--- config.mk ---
export PLATFORM = asap7
export DESIGN_NAME = pipe_dmem_resp
export DESIGN_NICKNAME = d
export VERILOG_FILES = /design/src/rtl/pipe_dmem_resp.sv
export SDC_FILE = /design/constraint.sdc
export NUM_CORES = 1
export LEC_CHECK = 0
export BUFFER_PORTS_ARGS = -buffer_cell BUFx4_ASAP7_75t_R
export CORE_ASPECT_RATIO = 0.9
export CORE_UTILIZATION = 35
export CORNER = WC
export CTS_CLUSTER_SIZE = 40
export DETAILED_ROUTE_END_ITERATION = 12
export GPL_ROUTABILITY_DRIVEN = 1
export HOLD_SLACK_MARGIN = 10.0
export MAX_ROUTING_LAYER = M5
export PLACE_DENSITY_LB_ADDON = 0.3
export SETUP_SLACK_MARGIN = 10.0
export SLEW_MARGIN = 40
export SYNTH_ARGS = -nofsm -noshare
export SYNTH_HDL_FRONTEND = slang
export SYNTH_SLANG_ARGS = --single-unit
export TNS_END_PERCENT = 5
--- constraint.sdc ---
# times in ps, capacitances in fF
create_clock -name clock -period 1308 [get_ports clock]
set_input_delay 130.8 -clock clock [delete_from_list [all_inputs] [get_ports clock]]
set_output_delay 130.8 -clock clock [all_outputs]
set_load 1 [all_outputs]
--- src/rtl/pipe_dmem_resp.sv ---
// Data-memory responder for the pipelined CPU's M stage: fixed-latency load/store with a
// one-cycle ready pulse, error flag for illegal addresses and a combinational pipeline stall.
module pipe_dmem_resp #(
    parameter int DEPTH_LOG2 = 5,
    parameter int LATENCY    = 2
) (
    input  logic        clock,
    input  logic        reset,
    input  logic        req,
    input  logic        we,
    input  logic [31:0] addr,
    input  logic [31:0] din,
    output logic [31:0] dout,
    output logic        ready,
    output logic        err,
    output logic        stall,
    output logic [15:0] acc_cnt
);

    localparam int DEPTH = 1 << DEPTH_LOG2;

    typedef enum logic [1:0] {
        IDLE = 2'd0,
        WAIT = 2'd1,
        RESP = 2'd2
    } state_t;

    state_t             state_r;
    state_t             state_s;
    logic [3:0]         cnt_r;
    logic               we_r;
    logic [31:0]        addr_r;
    logic [31:0]        din_r;
    logic [31:0]        dout_r;
    logic               ready_r;
    logic               err_r;
    logic [15:0]        acc_cnt_r;
    logic [31:0]        mem_r [0:DEPTH-1];

    logic               latch_s;
    logic               access_s;
    logic               acc_we_s;
    logic [31:0]        acc_addr_s;
    logic [31:0]        acc_din_s;
    logic               legal_s;
    logic [DEPTH_LOG2-1:0] idx_s;

    // Word-aligned and inside the memory window.
    function automatic logic addr_legal(input logic [31:0] a);
        return (a[1:0] == 2'b00) && ((a >> (DEPTH_LOG2 + 2)) == 32'd0);
    endfunction

    // With LATENCY=1 the access happens on the accepting edge, so the live inputs are used.
    always_comb begin
        if (state_r == IDLE) begin
            acc_we_s   = we;
            acc_addr_s = addr;
            acc_din_s  = din;
        end else begin
            acc_we_s   = we_r;
            acc_addr_s = addr_r;
            acc_din_s  = din_r;
        end
    end

    assign legal_s = addr_legal(acc_addr_s);
    assign idx_s   = acc_addr_s[DEPTH_LOG2+1:2];

    // Next-state and access-edge decode.
    always_comb begin
        state_s  = state_r;
        latch_s  = 1'b0;
        access_s = 1'b0;
        case (state_r)
            IDLE: begin
                if (req) begin
                    latch_s = 1'b1;
                    if (LATENCY == 1) begin
                        state_s  = RESP;
                        access_s = 1'b1;
                    end else begin
                        state_s = WAIT;
                    end
                end else begin
                    state_s = IDLE;
                end
            end
            WAIT: begin
                if (cnt_r == 4'd1) begin
                    state_s  = RESP;
                    access_s = 1'b1;
                end else begin
                    state_s = WAIT;
                end
            end
            RESP: begin
                state_s = IDLE;
            end
            default: begin
                state_s = IDLE;
            end
        endcase
    end

    // Control state, latched request and registered outputs.
    always_ff @(posedge clock) begin
        if (reset) begin
            state_r   <= IDLE;
            cnt_r     <= 4'd0;
            we_r      <= 1'b0;
            addr_r    <= 32'd0;
            din_r     <= 32'd0;
            dout_r    <= 32'd0;
            ready_r   <= 1'b0;
            err_r     <= 1'b0;
            acc_cnt_r <= 16'd0;
        end else begin
            state_r <= state_s;
            if (latch_s) begin
                we_r   <= we;
                addr_r <= addr;
                din_r  <= din;
                cnt_r  <= 4'(LATENCY - 1);
            end else if (state_r == WAIT) begin
                cnt_r <= cnt_r - 4'd1;
            end
            ready_r <= access_s;
            err_r   <= access_s & ~legal_s;
            if (access_s && legal_s && !acc_we_s) begin
                dout_r <= mem_r[idx_s];
            end
            if (access_s) begin
                acc_cnt_r <= acc_cnt_r + 16'd1;
            end
        end
    end

    // Storage array; contents survive reset, but reset blocks a pending write.
    always_ff @(posedge clock) begin
        if (!reset && access_s && legal_s && acc_we_s) begin
            mem_r[idx_s] <= acc_din_s;
        end
    end

    assign dout    = dout_r;
    assign ready   = ready_r;
    assign err     = err_r;
    assign acc_cnt = acc_cnt_r;
    assign stall   = req & ~ready_r;

endmodule
==> results.cfg <==
[run_status]
status = completed

[worst_setup_path]
arrival_ps = 1099
path_class = register to register
cp_slowest_stage_delay_ps = 122
cp_top_family = simple AND/OR/NAND/NOR gates
end_kind = register
path_max_fanout = 57
cp_common_cell = BUFx12
start_kind = register
path_buf_inv = 6
path_cells = NAND2x2 -> BUFx6f -> BUFx5 -> NOR2x1 -> AOI22x1 -> OR4x1 -> OR3x1 -> OR3x1 -> BUFx5 -> BUFx12 -> BUFx12 -> BUFx12 -> NAND2x1 -> OA21x2
cp_slowest_cell = DFFHQNx1
required_ps = 1417

[clock_network]
postCtsHoldBufs = 0
clkTransAtPathRegs_ps = 21
ctsRootBufferMaster = BUFx16f
cts_buffers = 66
h-tree-depth = 3
cts_tree = done
cts_max_path_buffers = 3
cts_setup_buffers = 0
ctsResizeCount = 0
clock_latency_ps = 136
cts.sinks = 1145

[detailed_routing]
wl_m2_um = 8496
vias = 53537
drc = 0
antenna_left = 0
wl_m4_um = 1743
firstDrtPassIters = 6
finalWirelength_um = 20410
via_per_inst = 8.814
routed-wl-m3_um = 9718
wire_per_inst_um = 3.361
drtIter0Drc = 1183

[place]
postPlaceCellArea_um2 = 778.3
dp_hpwl_um = 13060
placed_cells = 5893
routabilityCongestion = 0.6104
port_buffers = 118

[sta]
tns_ps = 0
slew_headroom = 0.3654
fin_crit_sh = 0.7572
setup_viol = 0
hold_viol_final = 0
drv_slew = 0
period_needed_ps = 990.4
worst_pin_slew_ps = 203.1
finalClockSkew_ps = 14.24
timing.fmax_ghz = 1.010
rsz0062_at_grt = false

[pwr]
combPwrFrac = 0.147
power.internal_mw = 1.380
switching_share = 0.2480
p_leak_nw = 12650
power.density_mw_per_mm2 = 2230
pwr-share-seq = 0.448
clock_power_share = 0.405
ir_worst_vdd_mv = 1.289
netSwitchingPower_mw = 0.4594

[logic_synthesis]
yosys-top-cells-area = DFFHQNx1 43%, OA21x2 14%, NAND2x1 13%, AND3x1 6.0%, AO21x1 5.5%
synth_area_um2 = 772.7
yosys.area.top_type = DFFHQNx1
yosys_warnings = 1
yosys.area.top_type_share = 0.4321
ys_types = 37
syn_nets = 5850
ys_ff_latch = 1145
synth_cells = 5782
syn_avg_cell_area_um2 = 0.1336
seq_area_frac_synth = 0.4321

[grt]
grt_pass1_wl_um = 29010
grt_pass1_vias = 45033
grt_max_degree = 104
grt_use_total = 0.1282
grt_overflow_total = 0

[cells_and_area]
areaGrowthSynthToFinish_pct = 7.474
diodes = 0
fin_area_um2 = 830.4
nNetsFinal = 5683
fin_cells = 6074
drive_gt1_frac = 0.3601

[floorplanning]
rows = 164
dieHeight_um = 46.57
die-area_mm2 = 0.002400
start_util = 0.3528
core_area_mm2 = 0.002190
pin_count = 119
dieWidth_um = 51.53

[hold_path]
hold_path.class = input port to register

[run]
maxCapViolations = 0
-- through the flow --
step | power, mW | hold WS (ps) | utilization | setup slack (ps)
6_report | 1.852 | 45.40 | 0.3791 | 317.6
5_1_grt | 1.889 | 33.26 | 0.3791 | 287.4
4_1_cts | 1.841 | 24.07 | 0.3717 | 326.4
3_5_place_dp | 1.113 | 84.91 | 0.3553 | 332.2
3_3_place_gp | 1.081 | 86.40 | 0.3417 | 305.5
2_1_floorplan | 1.049 | 82.62 | - | 616.0
-- worst paths after layout --
check,startpoint,end,slack (ps),cells after the start
setup reg to reg,state_r[0],mem_r[16][15],318,14
hold reg to reg,dout[2],dout[2],88,1
hold / removal,reset,acc_cnt[15],45,2
setup / recovery,state_r[0],mem_r[16][15],318,14
-- flip-flops by register name, summed over array words and instances (netlist names) --
register and flops:
din_r 32, acc_cnt 16, ready 1, state_r 2, err 1, dout 32, we_r 1, cnt_r 4
addr_r 32, mem_r 1024
-- cells in the mapped netlist --
cell / number
AND2x2: 37
AND3x1: 529
AND4x1: 23
AND5x1: 49
AO21x1: 489
AO221x1: 4
AO22x1: 2
AO32x1: 2
AO33x2: 2
AOI211x1: 12
AOI21x1: 4
AOI221x1: 1
AOI22x1: 2
BUFx12f: 30
BUFx2: 533
BUFx3: 77
BUFx4f: 20
BUFx5: 2
BUFx6f: 23
DFFHQNx1: 1145
INVx1: 57
NAND2x1: 1152
NAND2x2: 1
NAND3x1: 18
NOR2x1: 17
OA211x2: 87
OA21x2: 1058
OA22x2: 185
OA33x2: 17
OAI21x1: 8
OAI22x1: 2
OR2x2: 73
OR3x1: 88
OR4x1: 18
OR5x1: 7
XNOR2x1: 1
XNOR2x2: 7
-- cells by family (layout without fill, tap and decap cells) --
family	Yosys count	count (layout)	synth area share
compound gates	1875	1875	0.2537
xor+xnor	8	8	0.001679
buf+inv	742	623	0.08008
simple gates	2012	2012	0.2325
flops	1145	1145	0.4321
-- power by group through the flow --
| stage | clock (mW) | sequential [mW] | combinational [mW] |
|---|---|---|---|
| 2_1_floorplan | 0 | 0.856 | 0.193 |
| 3_3_place_gp | 0 | 0.857 | 0.224 |
| 3_5_place_dp | 0 | 0.857 | 0.256 |
| 4_1_cts | 0.754 | 0.830 | 0.257 |
| 5_1_grt | 0.778 | 0.830 | 0.281 |
| 6_report | 0.749 | 0.830 | 0.273 |
-- layer usage --
layer	vias to the layer above	GRT usage	share of wire
M5	0	0.01493	0.022
M7	-	-	0
M3	2948	0.1981	0.48
M6	0	-	0
M4	301	0.02090	0.085
M1	19436	-	-
M2	30852	0.2449	0.42
-- layout by cell type (no fill, tap or decap), drive strengths merged --
cell     count
OR2         73
INV         67
AND5        49
OA33        17
OA22       185
OA21      1058
AOI211      12
DFFHQN    1145
BUF        552
AO21       489
AOI21        4
NOR2        17
CKINVDC      4
OR4         18
NAND2     1153
AND3       529
OA211       87
OAI21        8
AND2        37
OR3         88
AO221        4
AOI221       1
AND4        23
AO22         2
XNOR2        8
AO32         2
NAND3       18
OR5          7
AOI22        2
OAI22        2
AO33         2
-- final cells by class --
type	instances	area [µm²]
fillers	9644	1360
multi-input cells	3895	377.1
flip-flops and latches	1145	333.9
repair buffers	450	69.11
clock buffers	102	33.42
well taps	411	11.98
inverters	57	2.522
clock inverters	14	2.435
Power figures use the tool's default switching activity.
